--- config.mk ---
export PLATFORM = ihp-sg13g2
export DESIGN_NAME = spiker_stream_ctrl
export DESIGN_NICKNAME = d
export VERILOG_FILES = /design/src/rtl/spiker_adapter_pkg.sv /design/src/rtl/spiker_word_mask.sv /design/src/rtl/spiker_stream_ctrl.sv
export SDC_FILE = /design/constraint.sdc
export NUM_CORES = 2
export LEC_CHECK = 0
export ABC_AREA = 1
export BUFFER_PORTS_ARGS = -buffer_cell sg13g2_buf_2
export CAP_MARGIN = 20
export CORE_AREA = 17 17 561 564
export CTS_BUF_LIST = sg13g2_buf_8
export DETAILED_ROUTE_END_ITERATION = 16
export DIE_AREA = 0 0 578 581
export PLACE_DENSITY = 0.75
export SYNTH_ARGS = -nofsm -noshare
export SYNTH_HDL_FRONTEND = slang
export SYNTH_SLANG_ARGS = --single-unit
--- constraint.sdc ---
create_clock -name clk_i -period 3.5 [get_ports clk_i]
set_input_delay 0.175 -clock clk_i [delete_from_list [all_inputs] [get_ports clk_i]]
set_output_delay 0.175 -clock clk_i [all_outputs]
set_load 0.05 [all_outputs]
--- src/rtl/spiker_adapter_pkg.sv ---
// Shared types and defaults for the spiker adapter: word geometry, controller state encoding.
package spiker_adapter_pkg;

    localparam int unsigned DEF_WIDTH          = 32;
    localparam int unsigned DEF_N_SPIKES       = 784;
    localparam int unsigned DEF_TIMEOUT_CYCLES = 1024;

    function automatic int unsigned ceil_div(input int unsigned num, input int unsigned den);
        return (num + den - 1) / den;
    endfunction

    typedef enum logic [1:0] {
        ST_IDLE = 2'd0,
        ST_SEND = 2'd1,
        ST_RECV = 2'd2
    } ctrl_state_e;

    typedef logic [DEF_WIDTH-1:0] spike_word_t;

endpackage

--- src/rtl/spiker_word_mask.sv ---
// Zeroes the bits of one stream word whose global spike index is at or beyond N_SPIKES.
module spiker_word_mask
    import spiker_adapter_pkg::*;
#(
    parameter int unsigned WIDTH    = DEF_WIDTH,
    parameter int unsigned N_SPIKES = DEF_N_SPIKES,
    parameter int unsigned IDX_W    = 5
) (
    input  logic [IDX_W-1:0] idx_i,
    input  logic [WIDTH-1:0] word_i,
    output logic [WIDTH-1:0] word_c
);

    always_comb begin
        word_c = '0;
        for (int unsigned b = 0; b < WIDTH; b++) begin
            word_c[b] = word_i[b] & ((32'(idx_i) * WIDTH + b) < N_SPIKES);
        end
    end

endmodule

--- src/rtl/spiker_stream_ctrl.sv ---
// Sequencer: snapshots spike words, streams them to the core, collects the same number of
// result words back with a receive-idle timeout, and reports busy/done/error.
module spiker_stream_ctrl
    import spiker_adapter_pkg::*;
#(
    parameter int unsigned  WIDTH          = DEF_WIDTH,
    parameter int unsigned  N_SPIKES       = DEF_N_SPIKES,
    parameter int unsigned  TIMEOUT_CYCLES = DEF_TIMEOUT_CYCLES,
    localparam int unsigned N_WORDS        = ceil_div(N_SPIKES, WIDTH),
    localparam int unsigned CNT_W          = $clog2(N_WORDS + 1)
) (
    input  logic                       clk_i,
    input  logic                       rst_ni,
    input  logic                       start_i,
    input  logic                       abort_i,
    input  logic [N_WORDS*WIDTH-1:0]   words_i,
    output logic [WIDTH-1:0]           tx_data_o,
    output logic                       tx_valid_o,
    output logic                       tx_last_o,
    input  logic                       tx_ready_i,
    input  logic [WIDTH-1:0]           rx_data_i,
    input  logic                       rx_valid_i,
    output logic                       rx_ready_o,
    output logic [N_WORDS*WIDTH-1:0]   result_o,
    output logic                       busy_o,
    output logic                       done_o,
    output logic                       err_o
);

    localparam int unsigned      BUS_W    = N_WORDS * WIDTH;
    localparam int unsigned      TO_W     = (TIMEOUT_CYCLES > 1) ? $clog2(TIMEOUT_CYCLES) : 1;
    localparam logic [CNT_W-1:0] LAST_IDX = CNT_W'(N_WORDS - 1);
    localparam logic [TO_W-1:0]  TO_MAX   = TO_W'(TIMEOUT_CYCLES - 1);

    ctrl_state_e      state_q, state_d;
    logic [CNT_W-1:0] cnt_q, cnt_d;
    logic [TO_W-1:0]  tcnt_q, tcnt_d;
    logic [BUS_W-1:0] snap_q, snap_d;
    logic [BUS_W-1:0] result_q, result_d;
    logic [WIDTH-1:0] tx_data_q, tx_data_d;
    logic             tx_valid_q, tx_valid_d;
    logic             tx_last_q, tx_last_d;
    logic             rx_ready_q, rx_ready_d;
    logic             busy_q, busy_d;
    logic             done_q, done_d;
    logic             err_q, err_d;

    logic [BUS_W-1:0] words_masked_c;
    logic [WIDTH-1:0] rx_masked_c;

    // Padding mask on the snapshot path, one instance per word slot.
    for (genvar k = 0; k < N_WORDS; k++) begin : g_snap_mask
        spiker_word_mask #(
            .WIDTH    (WIDTH),
            .N_SPIKES (N_SPIKES),
            .IDX_W    (CNT_W)
        ) u_snap_mask (
            .idx_i  (CNT_W'(k)),
            .word_i (words_i[k*WIDTH +: WIDTH]),
            .word_c (words_masked_c[k*WIDTH +: WIDTH])
        );
    end

    spiker_word_mask #(
        .WIDTH    (WIDTH),
        .N_SPIKES (N_SPIKES),
        .IDX_W    (CNT_W)
    ) u_rx_mask (
        .idx_i  (cnt_q),
        .word_i (rx_data_i),
        .word_c (rx_masked_c)
    );

    always_ff @(posedge clk_i or negedge rst_ni) begin
        if (!rst_ni) begin
            state_q    <= ST_IDLE;
            cnt_q      <= '0;
            tcnt_q     <= '0;
            snap_q     <= '0;
            result_q   <= '0;
            tx_data_q  <= '0;
            tx_valid_q <= 1'b0;
            tx_last_q  <= 1'b0;
            rx_ready_q <= 1'b0;
            busy_q     <= 1'b0;
            done_q     <= 1'b0;
            err_q      <= 1'b0;
        end else begin
            state_q    <= state_d;
            cnt_q      <= cnt_d;
            tcnt_q     <= tcnt_d;
            snap_q     <= snap_d;
            result_q   <= result_d;
            tx_data_q  <= tx_data_d;
            tx_valid_q <= tx_valid_d;
            tx_last_q  <= tx_last_d;
            rx_ready_q <= rx_ready_d;
            busy_q     <= busy_d;
            done_q     <= done_d;
            err_q      <= err_d;
        end
    end

    // Next state; abort takes priority over any beat or timeout in the same cycle.
    always_comb begin
        state_d    = state_q;
        cnt_d      = cnt_q;
        tcnt_d     = tcnt_q;
        snap_d     = snap_q;
        result_d   = result_q;
        done_d     = done_q;
        err_d      = err_q;
        tx_data_d  = '0;
        tx_valid_d = 1'b0;
        tx_last_d  = 1'b0;
        rx_ready_d = 1'b0;
        busy_d     = 1'b0;

        unique case (state_q)
            ST_IDLE: begin
                if (start_i && !abort_i) begin
                    snap_d   = words_masked_c;
                    result_d = '0;
                    done_d   = 1'b0;
                    err_d    = 1'b0;
                    cnt_d    = '0;
                    tcnt_d   = '0;
                    state_d  = ST_SEND;
                end
            end
            ST_SEND: begin
                if (abort_i) begin
                    state_d = ST_IDLE;
                end else if (tx_valid_q && tx_ready_i) begin
                    if (cnt_q == LAST_IDX) begin
                        cnt_d   = '0;
                        tcnt_d  = '0;
                        state_d = ST_RECV;
                    end else begin
                        cnt_d = cnt_q + CNT_W'(1);
                    end
                end
            end
            ST_RECV: begin
                if (abort_i) begin
                    state_d = ST_IDLE;
                end else if (rx_valid_i) begin
                    result_d[32'(cnt_q)*WIDTH +: WIDTH] = rx_masked_c;
                    tcnt_d = '0;
                    if (cnt_q == LAST_IDX) begin
                        cnt_d   = '0;
                        done_d  = 1'b1;
                        state_d = ST_IDLE;
                    end else begin
                        cnt_d = cnt_q + CNT_W'(1);
                    end
                end else if (tcnt_q == TO_MAX) begin
                    err_d   = 1'b1;
                    cnt_d   = '0;
                    state_d = ST_IDLE;
                end else begin
                    tcnt_d = tcnt_q + TO_W'(1);
                end
            end
            default: begin
                state_d = ST_IDLE;
            end
        endcase

        // Stream outputs are registered images of the upcoming state and word index.
        tx_valid_d = (state_d == ST_SEND);
        tx_last_d  = (state_d == ST_SEND) && (cnt_d == LAST_IDX);
        rx_ready_d = (state_d == ST_RECV);
        busy_d     = (state_d != ST_IDLE);
        if (state_d == ST_SEND) begin
            tx_data_d = snap_d[32'(cnt_d)*WIDTH +: WIDTH];
        end
    end

    assign tx_data_o  = tx_data_q;
    assign tx_valid_o = tx_valid_q;
    assign tx_last_o  = tx_last_q;
    assign rx_ready_o = rx_ready_q;
    assign result_o   = result_q;
    assign busy_o     = busy_q;
    assign done_o     = done_q;
    assign err_o      = err_q;

endmodule

# --- Yosys cells after proc, flatten, opt, wreduce, memory -nomap -nowiden ---
# Index checks and enable logic that the tools add are counted.
word_totals:
  output_inout_bits: 838
  in_bits: 838
  ff_bits: 1655
op_classes:
  eq_ne: 17
  muxes: 42
  n_lt_le_gt_ge: 32
  reduce_logical: 12
  n_bitwise: 32
  add_sub_neg: 34
  shift: 3
op_table:
  columns: ["op", "n"]
  rows:
  - ["two-way mux 800 bit", 5]
  - ["one-hot mux 800 bit (2 select lines)", 1]
  - ["less-than comparator 32 x 10 -> 1 bit (second input constant)", 31]
  - ["bitwise mux 800 bit", 1]
  - ["variable shift 32 x 34 -> 800 bit (first input constant)", 1]
  - ["indexed part select 32 x 34 -> 800 bit", 1]
  - ["indexed part select 800 x 11 -> 32 bit", 1]
  - ["adder 10 x 5 -> 11 bit (second input constant)", 16]
  - ["adder 10 x 4 -> 11 bit (second input constant)", 8]
  - ["two-way mux 10 bit", 7]
  - ["adder 10 x 3 -> 11 bit (second input constant)", 4]
  - ["two-way mux 5 bit", 7]
  - ["negator 10 -> 34 bit", 1]
  - ["AND 1 bit", 32]
  - ["two-way mux 32 bit", 1]
  - ["one-hot mux 10 bit (3 select lines)", 1]
  - ["adder 10 x 2 -> 11 bit (second input constant)", 2]
  - ["inequality test 2 bit (second input constant)", 9]
  - ["two-way mux 2 bit", 8]
  - ["one-hot mux 5 bit (3 select lines)", 1]
  - ["adder 10 x 1 -> 11 bit (second input constant)", 1]
  - ["adder 10 x 1 -> 10 bit (second input constant)", 1]
  - ["== test 10 bit (second input constant)", 1]
  - ["== test 5 bit (second input constant)", 2]
  - ["16 further kinds", 29]

# --- Logic depth before layout (Yosys ltp) ---
depth:
  word_depth: 8
  depth_mapped: 23

# --- Cells and area by module ---
# From an unflattened synthesis, not the netlist that was laid out.
hier_totals:
  hier_cells: 9867
  area_unflattened_um2: 154746.4
by_module_without_submodules:
  columns: ["mod", "cells_per_inst", "n_inst", "area_each_um2", "seq_area_each_um2"]
  rows:
  - ["spiker_stream_ctrl", 8385, 1, 140358.2, 80978.5]
  - ["spiker_word_mask", 57, 26, 553.4, 0.0]

# --- Worst setup path after synthesis ---
# Ideal clock, no wire load.
synth_timing:
  path_kind: "register to register"
  startpoint: "reg rx_ready_o (netlist name)"
  endpoint: "reg tx_data_q[7] (netlist: tx_data_o[7])"
  n_path_buf: 8
  required_time_ns: 3.381
  setup_time_ns: 0.119
  path_slack_ns: 1.520
  stages_incl_launch_ff: 22
  arrival_time_ns: 1.861
  path_cell_list: "dfrbpq_1 > buf_2 > inv_1 > nor2_1 > buf_4 > nor2_1 > a22oi_1 > inv_1 > a22oi_1 > buf_4 > nand2_2 > buf_8 > inv_4 > buf_16 > buf_16 > buf_16 > buf_16 > a21oi_2 > o21ai_1 > nand3_1 > a21oi_1 > nand2_2"
synth_rtl:
  columns: ["element", "line", "text"]
  rows:
  - ["to (signal assigned)", "spiker_stream_ctrl.sv:94", "tx_data_q <= tx_data_d;"]
  - ["to (decl)", "spiker_stream_ctrl.sv:40", "logic [WIDTH-1:0] tx_data_q, tx_data_d;"]

# --- Final worst setup path ---
layout_timing:
  startpoint: "reg tcnt_q[0]"
  endpoint: "reg tx_data_q[14] (netlist: tx_data_o[14])"
layout_between:
  elab_chain_cells: 7
  elab_cells_between_ends: 12
  classes_between: "eq/ne: 2; shift: 1; mux: 9"
layout_rtl:
  columns: ["element", "line", "text"]
  rows:
  - ["from (decl)", "spiker_stream_ctrl.sv:37", "logic [TO_W-1:0] tcnt_q, tcnt_d;"]
  - ["from (signal assigned)", "spiker_stream_ctrl.sv:91", "tcnt_q <= tcnt_d;"]
  - ["== test 10 bit *", "spiker_stream_ctrl.sv:157", "end else if (tcnt_q == TO_MAX) begin"]
  - ["two-way mux 5 bit or two-way mux 2 bit (tied branches)", "spiker_stream_ctrl.sv:157", null]
  - ["two-way mux 5 bit or two-way mux 2 bit (tied branches)", "spiker_stream_ctrl.sv:147", "end else if (rx_valid_i) begin"]
  - ["two-way mux 5 bit or two-way mux 2 bit (tied branches)", "spiker_stream_ctrl.sv:145", "if (abort_i) begin"]
  - ["one-hot mux 5 bit (3 select lines) or one-hot mux 2 bit (3 select lines) (tied branches)", "spiker_stream_ctrl.sv:119", "unique case (state_q)"]
  - ["indexed part select 800 x 11 -> 32 bit or == test 2 x 1 -> 1 bit (tied branches)", "spiker_stream_ctrl.sv:176, spiker_stream_ctrl.sv:175", null]
  - ["two-way mux 32 bit *", "spiker_stream_ctrl.sv:175", "if (state_d == ST_SEND) begin"]
  - ["via tx_data_d[14]", "spiker_stream_ctrl.sv:40", null]
# The timed path passes the listed nets; every way through them passes the cells marked *.
# A chain may end at the register's enable or synchronous reset.

==> results.ini <==
[sta]
skew_ns=0.0316
maxSlewHeadroom_pct=32.6
finalSetupViolCount=0
worstMarginPinSlew_ns=1.69
rsz0062_at_grt=false
maxSlewViolCount=0
timing.setup.tns_ns=0
hold_violations=0
finalCritPeriodShare_pct=90.9
drv_fanout=1
max_clock_freq_mhz=314
fin_crit_ns=3.18

[power]
p_leak_nw=8820
p_per_area_nw_per_um2=267
ir_drop_mv=11.2

[clock_network]
htree_levels=5
cts_made_buffers=255
cts_max_path_buffers=4
cts_tree=done
clk_pin_slew_worst_paths_ns=0.04
clock_latency_ns=0.53
cts_sinks=1637
clockRootBuffer=buf_8
cts_setup_buffers=0

[die]
fp.dieArea_um2=336000
num_tap_cells=0
initial_core_util_pct=47.2
rows=144
die_h_um=581
die_w_um=578
coreArea_um2=296000
io_pins=1676

[synthesis]
ys_seq_area_share_pct=57.4
yosysUniqueCellTypes=29
synth_cells=8903
synthTopCellsByCount=dfrbpq_1 (1637), o21ai_1 (1593), nand2_1 (1364)
yosys.area.top_type=dfrbpq_1
synth_area_leaders=dfrbpq_1 (57%), o21ai_1 (10%), nand2_1 (7.1%), nand3_1 (5.2%), inv_1 (5.1%)
synth_most_common_cell=dfrbpq_1
ys_ff_latch=1637
synth_flop_cell=dfrbpq_1
mappedNetlistArea_um2=140000
syn_avg_cell_area_um2=15.7
ys_warn_count=1
netlist.area_leader.share_pct=57.4

[hold_path]
min_from=words_i[741]
hp-class=in -> reg

[detailed_routing]
via_count=82806
vias_per_cell=6.77
wl_per_cell_um=42.3
dr_wl_metal4_um=69500
wl_metal3_um=212000
drt_pre_antenna_iters=6
wl_metal2_um=229000
ant_nets=0
drc_errors=0
drt_iter0_drc=9130
wl_um=518000

[critical_path]
timing.rr.start=tcnt_q[0]
cp.arrival_ns=3.59
start_kind=flip-flop
crit_start=tcnt_q[0]
cpMostUsedCell=nand3_1
r2r_setup_slack_ns=0.32
critical-path-max-stage-delay_ns=0.30
path_class=reg -> reg
crit_path_max_fanout=8
crit_path_top_delay_cell=nand2_1
required_ns=3.90
endpoint_kind=flip-flop
cp_cell_sequence=nand2_2 -> nor3_2 -> nand3_1 -> nor3_2 -> nand3_1 -> nand2_2 -> nand2_2 -> nand2_2 -> buf_2 -> buf_1 -> buf_1 -> buf_1 -> buf_1 -> buf_1 -> nand3_1 -> nand3_1 -> nand3_1 -> nand3_1 -> nand2_1 -> nand2_1 -> nand2_1

[placed_design]
gp_congestion=0.700
port_buffers=1643
place_area_um2=157000
dp_hpwl_um=389000

[layout]
nets=13036
final_core_util_pct=59.8
ff_latch_area_um2=80200
fin_area_um2=177000
area_growth_pct=26.8
multi_input_area_um2=45400
n_fill_cell=14581
drive_gt1_share_pct=17.0

[outcome]
status=complete, but fails checks
violations=fanout limit

[global_route]
first_global_vias=76989
grt_remaining_overflow=0
grtUsageTotal_pct=18.9
grt_pass1_wl_um=701000
grt_antenna_before_repair=24
grt_max_degree=17

[run]
max-cap-violations=0

metal layers:
metal   up-vias  share of wire, %  global-route usage [%]
Metal5        -               1.4                   0.516
Metal4      442                13                    4.60
Metal2    39529                44                    44.7
Metal1    36058                 -                       -
Metal3     6777                41                    27.9
final timing paths:
path,to,cells past startpoint
worst min-delay path,snap_q[741],4
worst max-delay path,tx_data_o[14],21
worst min register to register,snap_q[788],1
min in group asynchronous,tx_data_o[29],2
worst max register to register,tx_data_o[14],21
max in group asynchronous,snap_q[583],7
report_power, final:
group	internal [mW]	switching (mW)
Combinational	2.93	5.92
Clock	5.67	5.01
Sequential	27.3	0.407
Total	35.9	11.3
kinds of logic after synthesis:
group           share of synthesized area (%)
simple gates                             19.7
xor+xnor                               0.0208
compound gates                           12.2
flops                                    57.4
other cells                           0.00520
mux                                     0.572
buf+inv                                  10.1
metrics by stage:
step	cells	worst slack, ns	power [mW]	hold WS [ns]
after global placement	11121	0.430	35.4	0.263
after detailed placement	11121	0.339	35.6	0.265
after global routing	12224	0.0343	48.4	0.124
final	12230	0.318	47.2	0.251
after CTS	12214	0.301	46.4	0.114
after floorplan	8918	1.52	32.3	0.254
sequential cells by signal, summed over array words and instances (netlist names), 5 cells and up:
register	count
cnt_q	5
result_o	784
snap_q	800
tcnt_q	10
tx_data_o	32
repair_timing:
action / CTS / global route
hold buffers: 820 / 0
gates resized for setup: 0 / 1
setup endpoints to repair: 0 / 1
endpoints found under the hold margin: 869 / 0
cells in the final DEF, fill, tap and decap left out, types with 20 or more instances in the layout:
cell,instances
a21oi_1,244
buf_1,1124
buf_2,1724
buf_8,277
dfrbpq_1,1637
dlygate4sd3_1,820
inv_1,1312
mux2_1,44
nand2_1,1363
nand2b_1,741
nand3_1,806
nand4_1,22
nor2_1,330
nor2b_1,58
nor3_1,20
o21ai_1,1593
layout make-up:
type / instances / area share [%]
inverters: 1332 / 4.14
diodes: 16 / 0.0492
tie cells: 16 / 0.0656
repair buffers: 3686 / 21.2
flip-flops and latches: 1637 / 45.3
clock buffers: 269 / 3.58
clock inverters: 4 / 0.0215
multi-input cells: 5270 / 25.6
worst max-delay path, delay by kind of cell (launching register included):
| family | cells | cell delay [ns] |
|---|---|---|
| buffers and inverters | 6 | 1.08 |
| DFF | 1 | 0.21 |
| and+or+nand+nor | 15 | 1.76 |
Note: power is estimated with default switching activity, not from simulation.
